File: config.mk
export PLATFORM = ihp-sg13g2
export DESIGN_NAME = compress42_accum_flat
export DESIGN_NICKNAME = d
export VERILOG_FILES = /design/src/rtl/compress42_pkg.sv /design/src/rtl/compress42_accum_if.sv /design/src/rtl/compress42_seg.sv /design/src/rtl/compress42_accum.sv /design/src/flat_wrapper.sv
export SDC_FILE = /design/constraint.sdc
export NUM_CORES = 1
export LEC_CHECK = 0
export BUFFER_PORTS_ARGS = -buffer_cell sg13g2_buf_1
export CAP_MARGIN = 10
export CORE_MARGIN = 20
export CORE_UTILIZATION = 55
export CTS_CLUSTER_DIAMETER = 30
export DETAILED_ROUTE_END_ITERATION = 10
export PLACE_DENSITY = 0.78
export SYNTH_ARGS = -nofsm -noshare
export SYNTH_HDL_FRONTEND = slang
export SYNTH_SLANG_ARGS = --single-unit
File: constraint.sdc
create_clock -name clk -period 1.91 [get_ports clk]
set_input_delay 0.2865 -clock clk [delete_from_list [all_inputs] [get_ports clk]]
set_output_delay 0.2865 -clock clk [all_outputs]
set_load 0.01 [all_outputs]
File: src/rtl/compress42_pkg.sv
// Shared types and helpers for the carry-save 4:2 accumulator.
// The ADD state is used only when COMPRESS42_FINAL_ADD_EN is defined.
package compress42_pkg;
  typedef enum logic [1:0] {IDLE, ACCUM, DONE, ADD} state_t;

  localparam int DEF_WIDTH = 64;
  localparam int DEF_SEG   = 32;

  function automatic int seg_count(input int width, input int seg);
    return width / seg;
  endfunction
endpackage

File: src/rtl/compress42_accum_if.sv
// Beat input / result output bundle for compress42_accum.
// out_sum exists only when COMPRESS42_FINAL_ADD_EN is defined.
interface compress42_accum_if #(
  parameter int WIDTH  = 64,
  parameter int BEAT_W = 8
);
  logic              in_valid;
  logic              in_ready;
  logic              in_first;
  logic              in_last;
  logic [WIDTH-1:0]  in_a;
  logic [WIDTH-1:0]  in_b;
  logic              out_valid;
  logic              out_ready;
  logic [WIDTH-1:0]  out_s;
  logic [WIDTH-1:0]  out_c;
  logic [BEAT_W-1:0] out_beats;
`ifdef COMPRESS42_FINAL_ADD_EN
  logic [WIDTH-1:0]  out_sum;
`endif

  modport master (
    output in_valid, in_first, in_last, in_a, in_b, out_ready,
`ifdef COMPRESS42_FINAL_ADD_EN
    input  out_sum,
`endif
    input  in_ready, out_valid, out_s, out_c, out_beats
  );

  modport slave (
    input  in_valid, in_first, in_last, in_a, in_b, out_ready,
`ifdef COMPRESS42_FINAL_ADD_EN
    output out_sum,
`endif
    output in_ready, out_valid, out_s, out_c, out_beats
  );
endinterface

File: src/rtl/compress42_seg.sv
// SEG-bit 4:2 compressor segment, combinational. Bit i's carry c[i] has weight 2^(i+1);
// the intra-segment horizontal carry enters at cin and leaves at cout.
module compress42_seg #(
  parameter int SEG = 32
) (
  input  logic [SEG-1:0] x1,
  input  logic [SEG-1:0] x2,
  input  logic [SEG-1:0] x3,
  input  logic [SEG-1:0] x4,
  input  logic           cin,
  output logic [SEG-1:0] s,
  output logic [SEG-1:0] c,
  output logic           cout
);
  logic [SEG-1:0] s1, h, hin;

  // First full-adder row; its majority output ripples one bit left, independent of cin,
  // so the chain across segments is only one level deep per segment.
  assign s1   = x1 ^ x2 ^ x3;
  assign h    = (x1 & x2) | (x1 & x3) | (x2 & x3);
  assign hin  = {h[SEG-2:0], cin};
  assign cout = h[SEG-1];

  assign s = s1 ^ x4 ^ hin;
  assign c = (s1 & x4) | (s1 & hin) | (x4 & hin);
endmodule

File: src/rtl/compress42_accum.sv
// Iterative carry-save accumulator: folds row pairs into (acc_s, acc_c) with a chained 4:2 compressor.
// Define COMPRESS42_FINAL_ADD_EN to add a registered carry-propagate out_sum (one extra cycle).
module compress42_accum
  import compress42_pkg::*;
#(
  parameter int WIDTH  = DEF_WIDTH,
  parameter int SEG    = DEF_SEG,
  parameter int BEAT_W = 8
) (
  input  logic               clk,
  input  logic               rst_n,
  compress42_accum_if.slave  bus
);
  localparam int NSEG = seg_count(WIDTH, SEG);

  generate
    if (WIDTH % SEG != 0) begin : g_bad_seg
      $error("compress42_accum: WIDTH must be a multiple of SEG");
    end
  endgenerate

  state_t            state;
  logic [WIDTH-1:0]  acc_s, acc_c;
  logic [BEAT_W-1:0] cnt;
  logic              in_ready_q, out_valid_q;
  logic [WIDTH-1:0]  out_s_q, out_c_q;
  logic [BEAT_W-1:0] out_beats_q;

  logic              accept, first_beat;
  logic [WIDTH-1:0]  op_s, op_c, comp_s, comp_c, new_c;
  logic [NSEG:0]     chain;
  logic [BEAT_W-1:0] cnt_nxt;

  assign accept     = bus.in_valid && in_ready_q;
  assign first_beat = (state == IDLE) || bus.in_first;
  assign op_s       = first_beat ? '0 : acc_s;
  assign op_c       = first_beat ? '0 : acc_c;
  assign chain[0]   = 1'b0;

  genvar g;
  generate
    for (g = 0; g < NSEG; g++) begin : g_seg
      compress42_seg #(.SEG(SEG)) u_seg (
        .x1   (op_s[g*SEG +: SEG]),
        .x2   (op_c[g*SEG +: SEG]),
        .x3   (bus.in_a[g*SEG +: SEG]),
        .x4   (bus.in_b[g*SEG +: SEG]),
        .cin  (chain[g]),
        .s    (comp_s[g*SEG +: SEG]),
        .c    (comp_c[g*SEG +: SEG]),
        .cout (chain[g+1])
      );
    end
  endgenerate

  // chain[NSEG] is the top carry-out; it falls outside mod 2^WIDTH and is dropped.
  assign new_c   = {comp_c[WIDTH-2:0], 1'b0};
  assign cnt_nxt = first_beat ? BEAT_W'(1) : ((&cnt) ? cnt : cnt + BEAT_W'(1));

`ifdef COMPRESS42_FINAL_ADD_EN
  logic [WIDTH-1:0] out_sum_q;
  assign bus.out_sum = out_sum_q;
`endif

  always_ff @(posedge clk or negedge rst_n) begin
    if (!rst_n) begin
      state       <= IDLE;
      acc_s       <= '0;
      acc_c       <= '0;
      cnt         <= '0;
      out_s_q     <= '0;
      out_c_q     <= '0;
      out_beats_q <= '0;
      out_valid_q <= 1'b0;
      in_ready_q  <= 1'b1;
`ifdef COMPRESS42_FINAL_ADD_EN
      out_sum_q   <= '0;
`endif
    end else begin
      case (state)
        IDLE, ACCUM: begin
          if (accept) begin
            acc_s <= comp_s;
            acc_c <= new_c;
            cnt   <= cnt_nxt;
            if (bus.in_last) begin
              out_s_q     <= comp_s;
              out_c_q     <= new_c;
              out_beats_q <= cnt_nxt;
              in_ready_q  <= 1'b0;
`ifdef COMPRESS42_FINAL_ADD_EN
              state       <= ADD;
`else
              state       <= DONE;
              out_valid_q <= 1'b1;
`endif
            end else begin
              state <= ACCUM;
            end
          end
        end
`ifdef COMPRESS42_FINAL_ADD_EN
        ADD: begin
          out_sum_q   <= out_s_q + out_c_q;
          out_valid_q <= 1'b1;
          state       <= DONE;
        end
`endif
        DONE: begin
          if (bus.out_ready) begin
            out_valid_q <= 1'b0;
            in_ready_q  <= 1'b1;
            state       <= IDLE;
          end
        end
        default: begin
          state       <= IDLE;
          out_valid_q <= 1'b0;
          in_ready_q  <= 1'b1;
        end
      endcase
    end
  end

  assign bus.in_ready  = in_ready_q;
  assign bus.out_valid = out_valid_q;
  assign bus.out_s     = out_s_q;
  assign bus.out_c     = out_c_q;
  assign bus.out_beats = out_beats_q;
endmodule
File: src/flat_wrapper.sv
// flat-port wrapper written by rule: the top's interface ports become plain ports
module compress42_accum_flat import compress42_pkg::*;
#(
  parameter int WIDTH  = DEF_WIDTH,
  parameter int SEG    = DEF_SEG,
  parameter int BEAT_W = 8
)
  (clk, rst_n, bus_in_valid, bus_in_first, bus_in_last, bus_in_a, bus_in_b, bus_out_ready, bus_in_ready, bus_out_valid, bus_out_s, bus_out_c, bus_out_beats);
  compress42_accum_if #(.WIDTH(WIDTH), .BEAT_W(BEAT_W)) bus_i ();
  input  logic clk;
  input  logic rst_n;
  input wire logic [$bits(bus_i.in_valid)-1:0] bus_in_valid;
  input wire logic [$bits(bus_i.in_first)-1:0] bus_in_first;
  input wire logic [$bits(bus_i.in_last)-1:0] bus_in_last;
  input wire logic [$bits(bus_i.in_a)-1:0] bus_in_a;
  input wire logic [$bits(bus_i.in_b)-1:0] bus_in_b;
  input wire logic [$bits(bus_i.out_ready)-1:0] bus_out_ready;
  output wire logic [$bits(bus_i.in_ready)-1:0] bus_in_ready;
  output wire logic [$bits(bus_i.out_valid)-1:0] bus_out_valid;
  output wire logic [$bits(bus_i.out_s)-1:0] bus_out_s;
  output wire logic [$bits(bus_i.out_c)-1:0] bus_out_c;
  output wire logic [$bits(bus_i.out_beats)-1:0] bus_out_beats;
  assign bus_i.in_valid = bus_in_valid;
  assign bus_i.in_first = bus_in_first;
  assign bus_i.in_last = bus_in_last;
  assign bus_i.in_a = bus_in_a;
  assign bus_i.in_b = bus_in_b;
  assign bus_i.out_ready = bus_out_ready;
  assign bus_in_ready = bus_i.in_ready;
  assign bus_out_valid = bus_i.out_valid;
  assign bus_out_s = bus_i.out_s;
  assign bus_out_c = bus_i.out_c;
  assign bus_out_beats = bus_i.out_beats;
  compress42_accum #(.WIDTH(WIDTH), .SEG(SEG), .BEAT_W(BEAT_W)) u_core (.clk(clk), .rst_n(rst_n), .bus(bus_i));
endmodule
* Word level (Yosys, flattened, before mapping)
Cells that the tools add are included.
Word-level totals: bits in registers 274, input port bits 134, output and inout port bits 138, logic and storage cells 68
Cells by class: add/subtract/negate cells 1, equality and inequality tests 5, muxes and demuxes 16, bitwise gates (word level) 28, reduce and logical (&&, ||, !) cells 9
Operators by type and width (count):
- $xor A32 B32 Y32 | 8
- $and A32 B32 Y32 | 6
- $and A31 B31 Y31 | 6
- $mux W64 | 2
- $or A32 B32 Y32 | 4
- $or A31 B31 Y31 | 4
- $mux W8 | 2
- $add A8 B1 Y8 const B | 1
- $reduce_and A8 Y1 | 1
- $mux W1 | 6
- $mux W2 | 3
- $reduce_and A3 Y1 | 2
- $ne A2 B2 Y1 const B | 2
- $pmux W1 S2 | 2
- $pmux W2 S2 | 1
- $reduce_and A2 Y1 | 2
- $eq A2 B1 Y1 const B | 1
- $eq A2 B2 Y1 const B | 1
- $logic_not A2 Y1 | 1
- $ne A2 B1 Y1 const B | 1
- $reduce_or A2 Y1 | 1
- $logic_and A1 B1 Y1 | 1
- $logic_or A1 B1 Y1 | 1

* Logic depth before layout (Yosys ltp)
Gate-level depths: netlist of the first run.
depth after elaboration 9, mapped depth 9, mapped depth without buffers 5

* Cells and area by module
Synthesis of the first run repeated with hierarchy kept, for this count alone.
Second synthesis, totals: cell total of the unflattened synthesis 1510, area total of the unflattened synthesis 29175.0 µm²
Modules (own cells, without submodules):
- compress42_accum | instances 1, cells each 798, area each 20950.8 µm², sequential area each 13422.9 µm²
- compress42_seg | instances 2, cells each 356, area each 4112.1 µm², sequential area each 0.0 µm²

* Worst setup path before layout of the first run
No wires, ideal clock.
kind input to register, start point in bus_in_valid, end point reg u_core.out_c_q[10], in the netlist u_core.bus.out_c[10], setup time 122 ps, arrival time 981 ps, data required time 1788 ps, setup slack 807 ps, cell stages on the path 7, path buffers 3, cell sequence nand2b_2 nor2_1 buf_4 and2_1 buf_4 buf_4 mux2_1
On the way: word-level cells in the longest chain between the ends 2
RTL lines:
- from (decl) | line flat_wrapper.sv:12 | input wire logic [$bits(bus_i.in_valid)-1:0] bus_in_valid;
- $logic_and A1 B1 Y1 | line compress42_accum.sv:34 | assign accept = bus.in_valid && in_ready_q;
- $reduce_and A3 Y1 (no line)
- to (signal assigned) | line compress42_accum.sv:88 | out_c_q <= new_c;
- to (decl) | line compress42_accum.sv:26 | logic [WIDTH-1:0] out_s_q, out_c_q;
Every way passes these cells. A chain may end at the register's enable or synchronous reset.

* Worst setup path in the final report of the first run
start point reg u_core.state[1], end point reg u_core.out_s_q[62], in the netlist u_core.bus.out_s[62]
On the way: word-level cells in the longest chain between the ends 7, elaborated cells on any way between the ends 16, those cells by class 1 x eq/ne; 2 x mux; 9 x bitwise; 4 x reduce/logical
RTL lines:
- from (decl) | line compress42_accum.sv:22 | state_t state;
- from (signal assigned) | line compress42_accum.sv:67 | state <= IDLE;
- from (signal assigned) | line compress42_accum.sv:94 | state <= DONE;
- from (signal assigned) | line compress42_accum.sv:98 | state <= ACCUM;
- $logic_not A2 Y1 | line compress42_accum.sv:35, compress42_accum.sv:80
- $logic_or A1 B1 Y1 | line compress42_accum.sv:35 | assign first_beat = (state == IDLE) || bus.in_first;
- $mux W64, on equally long branches | line compress42_accum.sv:36, compress42_accum.sv:37
- $xor A32 B32 Y32 or $and A31 B31 Y31 (tied branches) | line compress42_seg.sv:19, compress42_seg.sv:20
- $xor A32 B32 Y32 or $or A31 B31 Y31 (tied branches) | line compress42_seg.sv:19, compress42_seg.sv:20
- $xor A32 B32 Y32 or $or A31 B31 Y31 (tied branches) | line compress42_seg.sv:24, compress42_seg.sv:20
- $xor A32 B32 Y32 | line compress42_seg.sv:24 | assign s = s1 ^ x4 ^ hin;
- to (signal assigned) | line compress42_accum.sv:87 | out_s_q <= comp_s;
- to (decl) | line compress42_accum.sv:26
Several ways; a longest one is shown, not always the timed one.

==> results of run 1 <==
-- logic make-up after synthesis --
family,synth area share
AOI/OAI and AO/OA,0.183
xor gates and xnor gates,0.106
buffers and inverters,0.111
other,0.000235
DFF,0.435
muxes,0.0382
and+or+nand+nor,0.126
-- layer usage --
layer | track usage | vias to the layer above
Metal1 | - | 7383
Metal2 | 0.286 | 6935
Metal3 | 0.174 | 439
Metal4 | 0.00230 | 0
Metal5 | 0 | -
-- how the worst max path moves through the flow --
stage / startpoint / to / slack, ps
after floorplan: bus_in_valid / u_core.bus.out_c[10]$_DFFE_PN0P_ / 810
after global placement: bus_in_first / u_core.acc_s[1]$_DFFE_PN0P_ / 270
after detailed placement: bus_in_first / u_core.acc_s[1]$_DFFE_PN0P_ / 230
after CTS: u_core.state[0]$_DFFE_PN0P_ / u_core.bus.out_s[62]$_DFFE_PN0P_ / 270
after global routing: u_core.state[1]$_DFFE_PN0P_ / u_core.acc_s[1]$_DFFE_PN0P_ / 130
final: u_core.state[1]$_DFFE_PN0P_ / u_core.bus.out_s[62]$_DFFE_PN0P_ / 280
-- state kept, by name (all words and copies together), names as in the netlist --
| name | flops |
|---|---|
| u_core.acc_c | 63 |
| u_core.bus.out_beats | 8 |
| u_core.state | 2 |
| u_core.bus.out_valid | 1 |
| u_core.bus.out_s | 64 |
| u_core.bus.out_c | 63 |
| u_core.bus.in_ready | 1 |
| u_core.cnt | 8 |
| u_core.acc_s | 64 |
-- stage by stage --
| stage | util | std cells | total power, mW | area [sq um] | hold WS (ps) |
|---|---|---|---|---|---|
| detailed placement | 0.577 | 2120 | 20.8 | 31500 | 275 |
| CTS | 0.685 | 2294 | 33.3 | 37400 | 102 |
| finish | 0.685 | 2294 | 33.3 | 37400 | 135 |
| floorplan | - | 1929 | 19.0 | 30800 | 259 |
| global route | 0.685 | 2294 | 34.7 | 37400 | 96.9 |
| global placement | 0.577 | 2119 | 20.4 | 31500 | 269 |
-- layout make-up --
type	count	area, sq um
flip-flops and latches	274	13400
clock buffers	131	5550
repair buffers	464	3670
tie cells	1	7.26
multi-input cells	1314	14000
inverters	67	390
fillers	2449	17200
clock inverters	43	319
-- power groups by stage --
stage / Combinational, mW / Sequential (mW) / Clock, mW
after floorplan: 6.59 / 12.4 / 0
after global placement: 7.66 / 12.7 / 0
after detailed placement: 8.01 / 12.8 / 0
after CTS: 8.17 / 12.8 / 12.4
after global routing: 9.05 / 13.0 / 12.7
final: 8.18 / 12.8 / 12.4
-- worst min-delay path, delay by kind of cell --
kind | cells | cell delay, ps
buf+inv | 1 | 70
compound gates | 1 | 60
simple gates | 1 | 80
-- cell usage in the layout, fill, tap and decap left out, drive strengths merged --
cell type,Yosys,routed
nor2,45,45
and3,2,2
xnor2,162,162
dfrbpq,274,274
nor4,4,4
nand2,237,237
a21o,68,68
nand3b,32,32
nand3,66,66
xor2,63,63
nor3,35,35
nand2b,2,2
a221oi,27,27
or2,4,4
inv,67,110
a22oi,93,93
nand4,2,2
tielo,1,1
and2,32,32
a21oi,79,79
nor2b,1,1
buf,273,595
o21ai,295,295
mux2,65,65
==> run_results.csv, run 1 <==
group,metric,value,unit
status,outcome,"finished, violations left",
status,violations,"fanout limit",
logic_synthesis,ys_seq_area_frac,0.435,
min_path,holdPathStages,3,
pwr,switching_share,0.277,
timing,slew_headroom,0.834,
logic_synthesis,yosys_most_used_dff,"dfrbpq_1",
pwr,combPwrFrac,0.246,
floorplanning,ios,272,
timing,rsz0062_at_grt,"no",
route,drc,0,
floorplanning,initial_core_util,0.565,
clocking,clock-root-buffer,"buf_8",
route,wl_per_cell,29.2,microns
timing,finalHoldViolCount,0,
setup_path,worstPathRequired,2180,ps
setup_path,crit_buf_inv,2,
logic_synthesis,synth_most_common_cell,"o21ai_1",
logic_synthesis,synth_top_area_frac,0.435,
route,wl_metal4,2.37,mm
min_path,min_from,"bus_in_b[0]",
clocking,cts_max_level,4,
grt,overflow,0,
setup_path,critPathKind,"flop to flop",
layout,drive_gt1_frac,0.0933,
placement,place_ws,235,ps
logic_synthesis,yosys-top-cells-area,"dfrbpq_1 44%, o21ai_1 8.7%, xnor2_1 7.6%",
setup_path,critical-path-max-stage-delay,260,ps
route,dr.pass1.iters,5,
placement,numPortBuffers,270,
grt,grt_pass1_vias,14700,
floorplanning,die_w,277,microns
logic_synthesis,synth_area,30800,sq um
run,cap_violations,0,
min_path,min_to,"u_core.acc_c[1]$_DFFE_PN0P_",
setup_path,cp.depth,7,
setup_path,worstSetupEndpointType,"flop",
timing,min_period,1630,ps
route,antenna_left,0,
setup_path,cp_top_family,"buffers and inverters",
layout,syn2layout_area_growth,21.1,%
logic_synthesis,syn_area_per_cell,16.0,sq um
clocking,ctsResizeCount,0,
timing,tightest_slew,416,ps
layout,layout.nets,2356,
floorplanning,die_h,277,microns
placement,gp_congestion,0.543,
setup_path,worstSetupStartpointType,"flop",
setup_path,ff2ff_path_depth,7,
min_path,hold_path.class,"primary input to flop",
clocking,clkSinkCount,274,
pwr,p_leak,1420,nW
clocking,clk_pin_slew,20,ps
clocking,cts_tree,"done",
grt,grt_first_pass_wirelength,103,mm
grt,grt_usage,0.113,
timing,setup_viol,0,
clocking,ctsHoldBuffers,0,
pwr,seq_power_share,0.383,
route,top_layer,"Metal4",
logic_synthesis,synth_largest_area_cell,"dfrbpq_1",
floorplanning,core_area,54600,sq um
grt,antenna_found_initial,0,
route,num_vias,14800,
logic_synthesis,yosys-top-cells-count,"295 x o21ai_1, 274 x dfrbpq_1, 236 x nand2_1",
clocking,ctsLongestPathBuffers,3,
setup_path,crit_chain,"nor2_2 > buf_1 > buf_1 > nor3_2 > xor2_1 > xnor2_1 > o21ai_1",
logic_synthesis,synth_nets,2063,
placement,dp_hpwl,51.1,mm
pwr,switching_power,9.24,mW
timing,min_period_over_period,0.855,
route,drt_iter0_drc,902,
floorplanning,tap_cells,0,
route,wl_metal2,35.6,mm
logic_synthesis,ys_types,33,
setup_path,cp_data_arrival_time,1900,ps
timing,fanout_violations,1,
route,metal3WireLength,29.0,mm
setup_path,slowest_stage,"dfrbpq_1",
setup_path,r2r_end,"u_core.bus.out_s[62]$_DFFE_PN0P_",
route,vias_per_cell,6.43,
logic_synthesis,yosysWarnings,1,
clocking,post-cts-setup-buffers,0,
setup_path,path_common_cell,"buf_1",
setup_path,crit-reg2reg-launch,"u_core.state[1]$_DFFE_PN0P_",
layout,antenna_cells,0,
timing,skew,11.3,ps
pwr,pwr-share-clk,0.372,
logic_synthesis,synth_seq_cells,274,
timing,report.final.slew_viol_count,0,
pwr,peakVddDrop,17.6,mV
timing,setup-tns-final,0,ps
logic_synthesis,syn_inst,1929,
timing,finalWorstSetupSlack,278,ps
setup_path,reg2reg_slack,280,ps
pwr,internal_power,24.1,mW
clocking,clk_latency,410,ps
floorplanning,dieArea,76600,sq um
floorplanning,rows,61,
setup_path,cp_max_fo,8,
timing,max_freq,0.613,GHz
route,routed_wl,67.0,mm
clocking,cts_buffers,100,
grt,grt_max_degree,17,
pwr,powerDensity,892,nW/um^2
Power figures use the tool's default switching activity.
==> run 2: changes to the inputs <==
--- a/config.mk
+++ b/config.mk
@@ -11,7 +11,7 @@
 export CORE_UTILIZATION = 55
 export CTS_CLUSTER_DIAMETER = 30
 export DETAILED_ROUTE_END_ITERATION = 10
-export PLACE_DENSITY = 0.78
+export PLACE_DENSITY_LB_ADDON = 0.2
 export SYNTH_ARGS = -nofsm -noshare
 export SYNTH_HDL_FRONTEND = slang
 export SYNTH_SLANG_ARGS = --single-unit
==> constraint.sdc (replaced) <==
create_clock -name clk -period 1.9 [get_ports clk]
set_input_delay 0.285 -clock clk [delete_from_list [all_inputs] [get_ports clk]]
set_output_delay 0.285 -clock clk [all_outputs]
set_load 0.01 [all_outputs]
==> run 2 against run 1 <==
Compared with the run above:
- the flow still finishes with violations (fanout limit)
- clock power shrank 13%
- final cell count decreased by 1.1%
- die area unchanged
- register-to-register slack better by 60 ps
- combinational power decreased by 2.6%
- clock-buffer cell count down 21
- via count is 4.8% lower
- sequential share of layout area up 1.0 points
- first-iteration DRC count down 24%
- sequential power barely moved
- critical path type unchanged
- critical endpoint is now u_core.acc_c[28]$_DFFE_PN0P_
==> run_results.csv, run 2 (synthesis results as in run 1) <==
group,metric,value,unit
status,outcome,"finished, violations left",
status,violations,"fanout limit",
grt,grt_pass1_vias,14200,
grt,grt_usage,0.106,
route,vias_per_cell,6.19,
timing,min_period,1570,ps
floorplanning,die_w,277,microns
floorplanning,initial_core_util,0.565,
setup_path,cp_top_family,"buffers and inverters",
floorplanning,rows,61,
floorplanning,die_h,277,microns
setup_path,critPathKind,"flop to flop",
pwr,p_leak,1440,nW
setup_path,crit_buf_inv,3,
route,num_vias,14000,
layout,final_common_cell,"buf_1",
setup_path,worstPathRequired,2170,ps
clocking,clk_pin_slew,20,ps
clocking,cts_max_level,4,
timing,max_freq,0.639,GHz
setup_path,worstSetupStartpointType,"flop",
setup_path,cp_max_fo,8,
timing,report.final.slew_viol_count,0,
placement,dp_hpwl,49.1,mm
timing,rsz0062_at_grt,"no",
route,routed_wl,63.2,mm
layout,instances_no_fill,2268,
layout,syn2layout_area_growth,17.8,%
route,wl_per_cell,27.9,microns
pwr,peakVddDrop,36.5,mV
placement,dp.cells,2119,
placement,gp_congestion,0.552,
clocking,clkSinkCount,274,
clocking,cts_tree,"done",
floorplanning,ios,272,
grt,grt_max_degree,17,
timing,setup_viol,0,
timing,fanout_violations,1,
floorplanning,dieArea,76600,sq um
run,cap_violations,0,
pwr,powerDensity,868,nW/um^2
min_path,min_from,"bus_in_last",
route,dr.pass1.iters,5,
clocking,post-cts-setup-buffers,0,
clocking,ctsLongestPathBuffers,3,
layout,most-common-layout-cells,"433 x buf_1, 295 x o21ai_1, 274 x dfrbpq_1, 236 x nand2_1, 162 x xnor2_1",
clocking,ctsHoldBuffers,0,
timing,min_period_over_period,0.824,
min_path,hold_path.class,"primary input to flop",
timing,setup-tns-final,0,ps
route,antenna_left,0,
grt,antenna_found_initial,0,
timing,tightest_slew,418,ps
clocking,ctsResizeCount,0,
clocking,clock-root-buffer,"buf_8",
clocking,clk_latency,390,ps
layout,layout.nets,2351,
placement,numPortBuffers,270,
floorplanning,tap_cells,0,
timing,slew_headroom,0.833,
timing,finalHoldViolCount,0,
layout,drive_gt1_frac,0.0763,
setup_path,cp_data_arrival_time,1830,ps
grt,grt_first_pass_wirelength,96.9,mm
route,drt_iter0_drc,689,
route,drc,0,
floorplanning,core_area,54600,sq um
setup_path,slowest_stage,"dfrbpq_1",
setup_path,worstSetupEndpointType,"flop",
grt,overflow,0,
setup_path,critPathLaunch,"u_core.state[1]$_DFFE_PN0P_",
timing,skew,9.54,ps
clocking,cts_buffers,96,
setup_path,critical-path-max-stage-delay,290,ps
layout,antenna_cells,0,
setup_path,crit_chain,"or2_1 > nand2b_2 > buf_4 > buf_4 > buf_1 > o21ai_1 > o21ai_1 > mux2_1",
setup_path,crit-reg2reg-launch,"u_core.state[1]$_DFFE_PN0P_",
run 2: cell count changes in the layout (fill, tap and decap cells not counted), sizes merged:
cell	previous run	this run
inv	110	106
buf	595	573
run 2: layer usage:
layer | track usage | routed length, microns | vias to the layer above
Metal3 | 0.174 | 28700 | 271
Metal1 | - | - | 7345
Metal5 | 0 | 32 | -
Metal2 | 0.256 | 32900 | 6429
Metal4 | 0 | 1570 | 2
run 2: worst paths after layout:
path | endpoint | slack, ps | cells after the start
setup / recovery | u_core.acc_c[28]$_DFFE_PN0P_ | 330 | 8
hold / removal | u_core.state[0]$_DFFE_PN0P_ | 130 | 4
setup reg to reg | u_core.acc_c[28]$_DFFE_PN0P_ | 330 | 8
hold reg to reg | u_core.bus.out_s[18]$_DFFE_PN0P_ | 280 | 2
max in group asynchronous | u_core.bus.out_s[36]$_DFFE_PN0P_ | 1110 | 4
min in group asynchronous | u_core.bus.out_s[39]$_DFFE_PN0P_ | 210 | 2
run 2: worst reg2reg max path, stage delays in order (launching register included):
cell and delay (ps):
dfrbpq_1 290, or2_1 190, nand2b_2 170, buf_4 170
buf_4 100, buf_1 140, o21ai_1 140, o21ai_1 110
mux2_1 140
run 2: metrics by stage:
| step | hold slack (ps) | total power [mW] | setup WS [ps] | utilization | cell area (sq um) |
|---|---|---|---|---|---|
| after floorplan | 259 | 19.1 | 798 | - | 30800 |
| after global placement | 269 | 20.5 | 243 | 0.574 | 31300 |
| after detailed placement | 274 | 20.7 | 226 | 0.574 | 31300 |
| after CTS | 95.0 | 31.6 | 322 | 0.666 | 36300 |
| after global routing | 110 | 33.0 | 203 | 0.666 | 36300 |
| final | 130 | 31.5 | 335 | 0.666 | 36300 |
run 2: cell type report:
class | count | area (sq um)
fill | 2596 | 18200
multi-input combinational | 1314 | 14000
sequential | 274 | 13400
clock buffer | 110 | 4730
timing repair buffer | 463 | 3520
inverter | 67 | 390
clock inverter | 39 | 274
tie | 1 | 7.26
run 2: where the power goes:
group / switching (mW) / total [mW] / internal (mW)
Combinational: 4.64 / 7.97 / 3.34
Sequential: 1.36 / 12.8 / 11.4
Clock: 2.75 / 10.8 / 8.01
